--- src/rtl/alu_pkg.sv ---
// rtl/alu_pkg.sv - shared ALU control encodings and FSM state type
package alu_pkg;

  localparam logic [2:0] ALU_NOP = 3'b000;
  localparam logic [2:0] ALU_AND = 3'b001;
  localparam logic [2:0] ALU_OR  = 3'b010;
  localparam logic [2:0] ALU_ADD = 3'b011;
  localparam logic [2:0] ALU_SUB = 3'b100;
  localparam logic [2:0] ALU_MUL = 3'b101;

  typedef enum logic {
    S_IDLE = 1'b0,
    S_MUL  = 1'b1
  } state_e;

endpackage

--- src/rtl/multicycle_alu_if.sv ---
// rtl/multicycle_alu_if.sv - request/result bundle between ID/EX, the ALU and EX/MEM
interface multicycle_alu_if #(
  parameter int WIDTH = 32
);
  logic             valid_i;
  logic             flush_i;
  logic [2:0]       ALUCtrl_i;
  logic [WIDTH-1:0] data1_i;
  logic [WIDTH-1:0] data2_i;
  logic [WIDTH-1:0] data_o;
  logic             zero_o;
  logic             valid_o;
  logic             busy_o;

  modport master (
    output valid_i, flush_i, ALUCtrl_i, data1_i, data2_i,
    input  data_o, zero_o, valid_o, busy_o
  );

  modport slave (
    input  valid_i, flush_i, ALUCtrl_i, data1_i, data2_i,
    output data_o, zero_o, valid_o, busy_o
  );
endinterface

--- src/rtl/multicycle_alu_shift_add_multiplier.sv ---
// rtl/multicycle_alu_shift_add_multiplier.sv - iterative shift-add multiplier, fixed WIDTH steps
module shift_add_multiplier #(
  parameter int WIDTH = 32,
  parameter int CNT_W = 6
) (
  input  logic             clk,
  input  logic             rst,
  input  logic             clear,
  input  logic             start,
  input  logic [WIDTH-1:0] a,
  input  logic [WIDTH-1:0] b,
  output logic             done,
  output logic [WIDTH-1:0] product
);

  logic [WIDTH-1:0] mcand;
  logic [WIDTH-1:0] mplier;
  logic [WIDTH-1:0] acc;
  logic [WIDTH-1:0] acc_next;
  logic [CNT_W-1:0] cnt;

  assign acc_next = mplier[0] ? acc + mcand : acc;
  // product includes the add of the final step so the top can register it on the done edge
  assign product  = acc_next;
  assign done     = (cnt == CNT_W'(1));

  always_ff @(posedge clk) begin
    if (rst || clear) begin
      mcand  <= '0;
      mplier <= '0;
      acc    <= '0;
      cnt    <= '0;
    end else if (start) begin
      mcand  <= a;
      mplier <= b;
      acc    <= '0;
      cnt    <= CNT_W'(WIDTH);
    end else if (cnt != '0) begin
      acc    <= acc_next;
      mcand  <= mcand << 1;
      mplier <= mplier >> 1;
      cnt    <= cnt - CNT_W'(1);
    end
  end

endmodule

--- src/rtl/multicycle_alu.sv ---
// rtl/multicycle_alu.sv - execute-stage ALU: single-cycle logic/arith ops plus multicycle MUL
module multicycle_alu
  import alu_pkg::*;
#(
  parameter int WIDTH = 32,
  parameter int CNT_W = 6
) (
  input  logic                 clk_i,
  input  logic                 rst_i,
  multicycle_alu_if.slave      bus
);

  state_e           state_q, state_d;
  logic [WIDTH-1:0] data_q, data_d;
  logic             zero_q, zero_d;
  logic             valid_q, valid_d;
  logic [WIDTH-1:0] alu_result;
  logic [WIDTH-1:0] mul_result;
  logic             mul_start, mul_clear, mul_done;

  shift_add_multiplier #(
    .WIDTH (WIDTH),
    .CNT_W (CNT_W)
  ) u_mul (
    .clk     (clk_i),
    .rst     (rst_i),
    .clear   (mul_clear),
    .start   (mul_start),
    .a       (bus.data1_i),
    .b       (bus.data2_i),
    .done    (mul_done),
    .product (mul_result)
  );

  always_comb begin
    alu_result = '0;
    case (bus.ALUCtrl_i)
      ALU_AND: alu_result = bus.data1_i & bus.data2_i;
      ALU_OR:  alu_result = bus.data1_i | bus.data2_i;
      ALU_ADD: alu_result = bus.data1_i + bus.data2_i;
      ALU_SUB: alu_result = bus.data1_i - bus.data2_i;
      default: alu_result = '0;
    endcase
  end

  always_comb begin
    state_d   = state_q;
    data_d    = data_q;
    zero_d    = zero_q;
    valid_d   = 1'b0;
    mul_start = 1'b0;
    mul_clear = 1'b0;
    case (state_q)
      S_IDLE: begin
        if (bus.flush_i) begin
          mul_clear = 1'b1;
        end else if (bus.valid_i) begin
          if (bus.ALUCtrl_i == ALU_MUL) begin
            mul_start = 1'b1;
            state_d   = S_MUL;
          end else begin
            data_d  = alu_result;
            zero_d  = (alu_result == '0);
            valid_d = 1'b1;
          end
        end
      end
      S_MUL: begin
        // requests arriving during MUL are not accepted, even on the finishing edge
        if (bus.flush_i) begin
          mul_clear = 1'b1;
          state_d   = S_IDLE;
        end else if (mul_done) begin
          data_d  = mul_result;
          zero_d  = (mul_result == '0);
          valid_d = 1'b1;
          state_d = S_IDLE;
        end
      end
      default: state_d = S_IDLE;
    endcase
  end

  always_ff @(posedge clk_i) begin
    if (rst_i) begin
      state_q <= S_IDLE;
      data_q  <= '0;
      zero_q  <= 1'b1;
      valid_q <= 1'b0;
    end else begin
      state_q <= state_d;
      data_q  <= data_d;
      zero_q  <= zero_d;
      valid_q <= valid_d;
    end
  end

  assign bus.data_o  = data_q;
  assign bus.zero_o  = zero_q;
  assign bus.valid_o = valid_q;
  assign bus.busy_o  = (state_q == S_MUL);

endmodule

--- src/flat_wrapper.sv ---
// flat-port wrapper written by rule: the top's interface ports become plain ports
module multicycle_alu_flat import alu_pkg::*;
#(
  parameter int WIDTH = 32,
  parameter int CNT_W = 6
)
  (clk_i, rst_i, bus_valid_i, bus_flush_i, bus_ALUCtrl_i, bus_data1_i, bus_data2_i, bus_data_o, bus_zero_o, bus_valid_o, bus_busy_o);
  multicycle_alu_if #(.WIDTH(WIDTH)) bus_i ();
  input  logic clk_i;
  input  logic rst_i;
  input wire logic [$bits(bus_i.valid_i)-1:0] bus_valid_i;
  input wire logic [$bits(bus_i.flush_i)-1:0] bus_flush_i;
  input wire logic [$bits(bus_i.ALUCtrl_i)-1:0] bus_ALUCtrl_i;
  input wire logic [$bits(bus_i.data1_i)-1:0] bus_data1_i;
  input wire logic [$bits(bus_i.data2_i)-1:0] bus_data2_i;
  output wire logic [$bits(bus_i.data_o)-1:0] bus_data_o;
  output wire logic [$bits(bus_i.zero_o)-1:0] bus_zero_o;
  output wire logic [$bits(bus_i.valid_o)-1:0] bus_valid_o;
  output wire logic [$bits(bus_i.busy_o)-1:0] bus_busy_o;
  assign bus_i.valid_i = bus_valid_i;
  assign bus_i.flush_i = bus_flush_i;
  assign bus_i.ALUCtrl_i = bus_ALUCtrl_i;
  assign bus_i.data1_i = bus_data1_i;
  assign bus_i.data2_i = bus_data2_i;
  assign bus_data_o = bus_i.data_o;
  assign bus_zero_o = bus_i.zero_o;
  assign bus_valid_o = bus_i.valid_o;
  assign bus_busy_o = bus_i.busy_o;
  multicycle_alu #(.WIDTH(WIDTH), .CNT_W(CNT_W)) u_core (.clk_i(clk_i), .rst_i(rst_i), .bus(bus_i));
endmodule
--- config.mk ---
export PLATFORM = ihp-sg13g2
export DESIGN_NAME = multicycle_alu_flat
export DESIGN_NICKNAME = d
export VERILOG_FILES = /design/src/rtl/alu_pkg.sv /design/src/rtl/multicycle_alu_if.sv /design/src/rtl/multicycle_alu_shift_add_multiplier.sv /design/src/rtl/multicycle_alu.sv /design/src/flat_wrapper.sv
export SDC_FILE = /design/constraint.sdc
export NUM_CORES = 1
export LEC_CHECK = 0
export ABC_AREA = 0
export BUFFER_PORTS_ARGS = -buffer_cell sg13g2_buf_2
export CORE_UTILIZATION = 60
export CTS_CLUSTER_SIZE = 6
export DETAILED_ROUTE_END_ITERATION = 10
export GPL_ROUTABILITY_DRIVEN = 0
export PLACE_DENSITY = 0.81
export SLEW_MARGIN = 20
export SYNTH_ARGS = -nofsm -noshare
export SYNTH_HDL_FRONTEND = slang
export SYNTH_SLANG_ARGS = --single-unit
--- constraint.sdc ---
create_clock -name clk_i -period 3.7 [get_ports clk_i]
set_clock_uncertainty 0.05 [all_clocks]
set_input_delay 0.185 -clock clk_i [delete_from_list [all_inputs] [get_ports clk_i]]
set_output_delay 0.185 -clock clk_i [all_outputs]
set_load 0.01 [all_outputs]
==> results.txt, run 1 <==
The flow ran to the end, but the final reports show violations. The final reports fail on fanout limit. The highest metal layer carrying signal wires in the routed design is Metal5. The vertical die dimension is 238 µm. The clock-pin slew reported for the worst setup and hold paths after clock tree synthesis is 20 ps. The wire length reported by the detailed router is ~58,000 µm. The post-synthesis instance area came out at 0.0248 mm². In the synthesized netlist the dominant register cell turns out to be sg13g2_dfrbpq_1.

The setup slack of the worst register-to-register path came out at 220 ps. The first global-routing pass estimated 89,600 µm of wire. The dominant cell type by count on the critical path is sg13g2_o21ai_1. The via count of the first global-routing pass is ~14,000. Counting instances in the post-synthesis netlist gives the leading cell types as sg13g2_nand2_1, sg13g2_nor2_1, sg13g2_a21oi_1. The number of buffers inserted by port buffering came out at between 100 and 150.

The placeable core region is 0.0406 mm². The number of buffers between clock root and the deepest sink came out at 3. The placed instance count came out at ~2,200. Along the worst path, the maximum fanout reaches 6. The worst hold-check path type is in -> reg. Summing over every cut layer, the via total after detailed routing is about 15,000. The highest ir drop seen on vdd came out at 0.00422 V. The number of nets in the final layout came out at 2,416. The share of the yosys chip area belonging to registers is 27.1%. The number of max-fanout violations in the final report came out at 1. The total power per unit cell area came out at 172 mW/mm². Entering global routing, the biggest net connects 17 pins. The Metal2 wire length came out at 27,600 µm. The repair_antennas step left the layout with diodes totalling 0.

The distinct cell type count of the synthesized netlist came out at 37. The last element of the critical path is u_core.bus.data_o[31]$_SDFFE_PP0P_. The total number of placement rows came out at 53. The overall die width came out at 238 µm. The number of hold-slack violations in the final timing report came out at 0.

The total of flip-flops plus latches after synthesis is roughly 140. STA classifies the critical path endpoint as a flop. The die outline area came out at roughly 0.057 mm². The smallest clock period supported by the final layout is computed as 3520 ps. At the worst endpoint, the arrival time is 3710 ps. Once the floorplan was initialized, standard cells occupied about three fifths of the core. The max-capacitance violation count came out at 0.

In the routed layout, each cell is associated on average with a via count of 6.34. Dividing the detail-routed wire length by the instance count gives 24.5 µm. The overflow left after global routing came out at 0. The length of routed Metal4 wiring is about 4500 µm. The warning count from the yosys run is 1.

The number of cell instances on the worst register-to-register path is 22. The first-pass iteration count of the detailed router is 5. The worst setup path is of the in -> reg kind. Once detail routing completed, the nets flagged for antenna violations numbered 0. The count of H-tree levels built during CTS came out at 5.

The number of top-level design ports is roughly 110. The number of buffers created by CTS is 49. The wire length on Metal3 is around 25,000 µm. On the worst path, the slowest cell contributes a delay of 360 ps. The CTS root buffer is sg13g2_buf_8. The final count of pins violating max slew is 0.

The worst register-to-register path ends at u_core.bus.zero_o$_SDFFE_PP1P_. Yosys attributes the largest share of cell area to sg13g2_dfrbpq_1, sg13g2_a21oi_1, sg13g2_nand2_1. The leakage power of the design came out at 0.925 µW.

The critical path goes through dlygate4sd3_1 > buf_2 > nor2_2 > nand4_1 > or4_1 > buf_1 > o21ai_1 > xnor2_1 > nand4_1 > buf_1 > o21ai_1 > a221oi_1 > buf_1 > o21ai_1 > buf_2 > a21oi_2 > o21ai_1 > nand4_1 > a21o_1 > a21oi_2 > nand3b_1 > and4_1 > nor4_1 > nor3_1. For the pin with the worst max-slew slack, the measured transition is 469 ps. The headroom to the max-slew limit came out at 81.3%. The leading area contributor after synthesis is sg13g2_dfrbpq_1. The number of antenna violations at the first check in global routing is 0.

The post-layout instance count excluding filler cells came out at 2,352. The peak clock frequency supported by timing is between 200 and 300 MHz. The total half-perimeter wirelength after legalization and detailed placement is 45,500 µm.

In the post-synthesis netlist, the cell with the most instances is sg13g2_nand2_1. The first-iteration detailed-routing DRC count came out at around 1,200. The mean instance size in the synthesized netlist is between 10 and 15 µm². The clock latency of the later-clocked register in the worst-skew pair came out at 380 ps. The clock drives 137 sinks. The post-route netlist has 8.21% of its cells at a drive strength greater than 1. The core utilization of the finished layout came out at around 70%. STA classifies the critical path startpoint as an input port. In the global route stage, overall resource usage came out at a little over an eighth. The largest individual stage delay along the critical path comes from the cell sg13g2_dlygate4sd3_1. The CTS tree is done. The endpoint required time on the critical path came out at 3900 ps.

From synthesis to final layout, the design area changed by 13.0%. The number of remaining DRC errors came out at 0. The number of instances in the synthesized netlist came out at 2,095. The count of final setup violators is 0. The top-area cell type share of the netlist area came out at 27.1%.

The launch instance of the worst register-to-register path is u_core.u_mul.acc[0]$_SDFFE_PP0P_. During tapcell insertion the tool placed 0 well taps. The part of the cycle the worst path needs is approximately 95%. The launch point of the worst path is bus_data2_i[5].
how the worst min path moves through the flow:
stage,start,to,slack [ps],cells after the start
global placement,u_core.bus.data_o[7]$_SDFFE_PP0P_,u_core.bus.data_o[7]$_SDFFE_PP0P_,240,2
finish,bus_data1_i[11],u_core.u_mul.mcand[11]$_SDFFE_PP0P_,9,3
detailed placement,u_core.bus.data_o[0]$_SDFFE_PP0P_,u_core.bus.data_o[0]$_SDFFE_PP0P_,240,2
global route,bus_data1_i[6],u_core.u_mul.mcand[6]$_SDFFE_PP0P_,2,3
floorplan,u_core.u_mul.acc[16]$_SDFFE_PP0P_,u_core.u_mul.acc[16]$_SDFFE_PP0P_,240,2
CTS,bus_data2_i[28],u_core.u_mul.mplier[28]$_SDFFE_PP0P_,0.4,3
stage by stage:
step | power, µW | area (µm²) | worst slack [ps] | hold slack [ps] | TNS, ps
2_1_floorplan | 2690 | 25800 | 423 | 243 | 0
3_3_place_gp | 2860 | 25700 | 177 | 236 | 0
3_5_place_dp | 2890 | 25700 | -9.37 | 237 | -9.37
4_1_cts | 4770 | 27600 | 41.3 | 0.420 | 0
5_1_grt | 4970 | 28000 | -69.7 | 2.00 | -122
6_report | 4800 | 28000 | 185 | 8.94 | 0
power breakdown:
group | switching (µW) | total (µW) | internal, µW
Clock | 587 | 1880 | 1290
Combinational | 540 | 848 | 308
Sequential | 22.9 | 2080 | 2050
routing by layer:
metal	track usage (%)	up-vias
Metal5	0.0302	-
Metal4	0.448	18
Metal3	20.6	770
Metal2	32.1	6672
Metal1	-	7440
critical path, delay by kind of cell:
kind | cells | cell delay, ps
simple gates | 9 | 1420
compound gates | 8 | 990
buf+inv | 6 | 920
xor+xnor | 1 | 210
cell usage in the layout, fill, tap and decap left out, types with 5 or more instances in the layout:
master,netlist,routed
sg13g2_a21oi_2,7,7
sg13g2_buf_16,0,16
sg13g2_xnor2_1,120,120
sg13g2_inv_1,54,63
sg13g2_a21o_1,23,23
sg13g2_or2_1,28,28
sg13g2_and2_1,38,38
sg13g2_nor4_2,4,5
sg13g2_nand2_1,283,282
sg13g2_nor2b_1,27,27
sg13g2_nand2b_1,32,32
sg13g2_and4_1,10,9
sg13g2_a21oi_1,250,250
sg13g2_nor2_1,270,269
sg13g2_o21ai_1,163,163
sg13g2_or3_1,17,17
sg13g2_nand3b_1,18,18
sg13g2_or4_1,7,7
sg13g2_a22oi_1,50,50
sg13g2_nor3_1,72,71
sg13g2_nand3_1,54,54
sg13g2_nor4_1,19,18
sg13g2_nor2_2,4,5
sg13g2_and3_1,13,13
sg13g2_buf_2,28,114
sg13g2_dlygate4sd3_1,0,25
sg13g2_a221oi_1,30,30
sg13g2_buf_8,4,33
sg13g2_buf_1,236,210
sg13g2_dfrbpq_1,137,134
sg13g2_tiehi,1,137
sg13g2_nand4_1,19,19
sg13g2_mux2_1,14,14
sg13g2_xor2_1,38,38
cells by family (layout without fill, tap and decap cells):
| group | after synthesis | after routing | share of synthesized area [%] |
|---|---|---|---|
| muxes | 14 | 14 | 1.03 |
| buffers and inverters | 342 | 463 | 10.6 |
| other | 1 | 137 | 0.0293 |
| and+or+nand+nor | 919 | 919 | 31.2 |
| AOI/OAI and AO/OA | 524 | 524 | 20.7 |
| DFF | 137 | 137 | 27.1 |
| xor gates and xnor gates | 158 | 158 | 9.26 |
sequential cells by signal, summed over array words and instances, names as in the netlist:
register / flops
u_core.bus.busy_o: 1
u_core.bus.valid_o: 1
u_core.u_mul.acc: 32
u_core.u_mul.cnt: 6
u_core.bus.data_o: 32
u_core.u_mul.mplier: 32
u_core.u_mul.mcand: 32
u_core.bus.zero_o: 1
layout make-up:
| class | instances | area [µm²] |
|---|---|---|
| inverter | 56 | 308 |
| clock inverter | 9 | 49.0 |
| timing repair buffer | 349 | 2970 |
| multi-input combinational | 1615 | 15400 |
| tie | 137 | 994 |
| clock buffer | 49 | 1500 |
| sequential | 137 | 6720 |
| fill | 2092 | 12600 |
timing repair:
item	CTS	global route
hold buffers	21	4
hold endpoints to repair	21	4
setup endpoints to repair	1	12
setup buffers	2	34
pin swaps	1	31
cloned	0	0
gates resized for setup	0	10
(Power assumes the default switching activity.)
==> run 2: changes to the inputs <==
- CTS_BUF_LIST: unset -> sg13g2_buf_4
- TNS_END_PERCENT: unset -> 20
==> results.txt, run 2 (synthesized netlist as in run 1, its figures left out) <==
The fraction of power spent switching nets came out at 26.1% (+2.1 points). The total inserted antenna cells came out at 0 (unchanged). The share of layout cells above drive strength 1 is 7.99% (-0.22 points).

The first-iteration detailed-routing DRC count is 1,231 (+1.2%). The total power per unit cell area came out at 141 mW/mm² (-18%). STA classifies the critical path endpoint as a flop.

The total number of tap cells is 0 (unchanged). The total power came out at 3860 µW (-20%). The endpoint arrival time on the critical path came out at 3780 ps (+70 ps). The post-place setup slack is -9.37 ps (unchanged).

The first-pass iteration count of the detailed router was 5 (unchanged). The cell-internal power was 2850 µW (-22%). The growth of design area from synthesis to finish came out at 10.4%. The peak clock frequency supported by timing came to 280 MHz (-1.5%). The placeable core region is 0.0406 mm² (unchanged). The average vias per placed instance came out at 6.29 (-0.64%). The post-layout instance count excluding filler cells came out at 2,353 (+0.043%). The number of nets in the final layout came to 2,417 (+0.041%). The path class of the tightest hold or removal check is in -> reg. The clock latency of the later-clocked register in the worst-skew pair came out at 410 ps (+30 ps). The placed instance count came out at 2,233 (unchanged). The number of remaining DRC errors was 0 (unchanged).

TritonCTS built the clock tree. The via count of the first global-routing pass came out at 13,985 (+0.53%). The headroom to the max-slew limit came out at 81.0% (-0.30 points).

In the layout the commonest cells are sg13g2_nand2_1, sg13g2_nor2_1, sg13g2_a21oi_1. The die outline area came to 0.0567 mm² (unchanged). The endpoint required time on the critical path is 3910 ps (about the same).

The maximum number of pins on one net before global-route repair was 17 (unchanged). The transition time at the pin with the least slew margin came out at 476 ps (+7.43 ps). The count of H-tree levels built during CTS was 5 (unchanged). The total track usage came out at 12.9% (-0.090 points). The count of final setup violators is 0 (unchanged).

The top fanout value on the critical path came out at 6 (unchanged). The final reports fail on fanout limit. The post-route cell area came out at 0.0273 mm² (-2.3%). The worst setup path is launched from an input port. The max-capacitance violation count is 0 (unchanged).

The overflow left after global routing came to 0 (unchanged). The share of power burned in the clock network came out at 24.2% (-15 points). The placed instance area came out at 0.0257 mm² (unchanged). The post-detailed-route wirelength per cell came to 24.4 µm (-0.51%). The number of max-fanout violations in the final report was 1 (unchanged). The remaining number of nets flagged by the antenna check after routing came out at 0 (unchanged). The total number of placement rows came out at 53 (unchanged). The run finished, with violations left. The clock-pin slew reported for the worst setup and hold paths after clock tree synthesis is 40 ps (+20 ps). The critical path class is in -> reg. The register share of total power came to 53.6% (+10 points). The number of vias after detailed routing is 14,811 (-0.60%). The part of the total power dissipated in combinational logic is 22.1% (+4.4 points). The library cell used most frequently in the layout, excluding fill and tap cells, is sg13g2_nand2_1.

The total half-perimeter wirelength after legalization and detailed placement came out at 45,500 µm (unchanged). The effective utilization at floorplan is 61.0% (unchanged). The highest ir drop seen on vdd came out at 0.00639 V (+51%). The number of clock sinks is 137 (unchanged). The vertical die dimension is 238 µm (unchanged). The net switching power of the design came out at 1010 µW (-12%). The number of top-level design ports was 106 (unchanged).

The number of buffers between clock root and the deepest sink was 3 (unchanged). The number of buffers inserted by port buffering is 105 (unchanged). The overall die width came out at 238 µm (unchanged). The number of buffers created by CTS came out at 49 (unchanged). The number of antenna violations at the first check in global routing was 0 (unchanged).

The leakage power of the design is 0.936 µW (+1.2%). The wire length reported by the detailed router is 57,300 µm (-0.47%). The minimum clock period after layout came out at 3570 ps (+54.1 ps). The number of hold-slack violations in the final timing report is 0 (unchanged).

The global-route wire length before repair was 89,300 µm (-0.34%). The cell sitting at the root of the clock tree is a sg13g2_buf_4. The post-route worst setup slack is 131 ps (-54.1 ps).

The final count of pins violating max slew was 0 (unchanged). The part of the cycle the worst path needs came to 96.5% (+1.5 points).
## run 2: cell count changes in the layout (fill, tap and decap cells not counted), moves of 15 or more
cell / before / now
sg13g2_buf_16: 16 / 0
sg13g2_buf_8: 33 / 1
sg13g2_buf_4: 0 / 49
sg13g2_buf_1: 210 / 195
sg13g2_dlygate4sd3_1: 25 / 41
## run 2: per-layer routing
metal	global-route usage [%]	wire length (µm)
Metal5	0	164
Metal4	0.607	3910
Metal2	31.7	27900
Metal3	20.6	25400
## run 2: layout make-up
type                       count  area (µm²)
timing repair buffer         350        3130
fill                        2179       13200
clock buffer                  49         711
tie                          137         994
clock inverter                 9        49.0
multi-input combinational   1615       15400
inverter                      56         308
sequential                   137        6710
## run 2: timing repair
action / CTS / global route
pin swaps: 1 / 20
gates resized for setup: 0 / 4
hold buffers: 41 / 0
setup buffers: 0 / 21
endpoints found under the hold margin: 41 / 0
endpoints found under the setup margin: 1 / 13
## run 2: worst paths after layout
check	from	endpoint	slack, ps	depth (start not counted)
worst min register to register	u_core.bus.data_o[0]$_SDFFE_PP0P_	u_core.bus.data_o[0]$_SDFFE_PP0P_	250	2
worst min-delay path	bus_data1_i[25]	u_core.u_mul.mcand[25]$_SDFFE_PP0P_	20	3
worst max register to register	u_core.u_mul.acc[1]$_SDFFE_PP0P_	u_core.bus.zero_o$_SDFFE_PP1P_	150	23
worst max-delay path	bus_data2_i[7]	u_core.bus.zero_o$_SDFFE_PP1P_	130	25
## run 2: stage by stage
| step | utilization [%] | hold WS [ps] | TNS, ps |
|---|---|---|---|
| global placement | 63.4 | 236 | 0 |
| floorplan | - | 243 | 0 |
| CTS | 66.9 | 3.20 | 0 |
| detailed placement | 63.4 | 237 | -9.37 |
| finish | 67.4 | 24.8 | 0 |
| global route | 67.4 | 1.32 | -186 |
## run 2: power groups by stage
stage	clock network, µW	registers (µW)	logic, µW
finish	935	2070	853
global placement	0	2090	773
CTS	931	2070	823
global route	1010	2070	935
detailed placement	0	2090	793
floorplan	0	2080	612
## run 2: critical path, stage by stage
cell                  delay, ps
sg13g2_dlygate4sd3_1        360
sg13g2_buf_2                120
sg13g2_nor2_1               120
sg13g2_nand4_1              190
sg13g2_or4_1                280
sg13g2_buf_1                100
sg13g2_o21ai_1              130
sg13g2_xnor2_1              200
sg13g2_nand4_1              220
sg13g2_nor2_1               130
sg13g2_a21oi_2               50
sg13g2_o21ai_1               60
sg13g2_a221oi_1             150
sg13g2_buf_1                110
sg13g2_o21ai_1               90
sg13g2_buf_2                130
sg13g2_a21oi_2               70
sg13g2_o21ai_1              180
sg13g2_nand4_1              200
sg13g2_a21o_1               160
sg13g2_a21oi_2              100
sg13g2_nand3b_1             120
sg13g2_and4_1               130
sg13g2_or2_1                110
sg13g2_o21ai_1               80
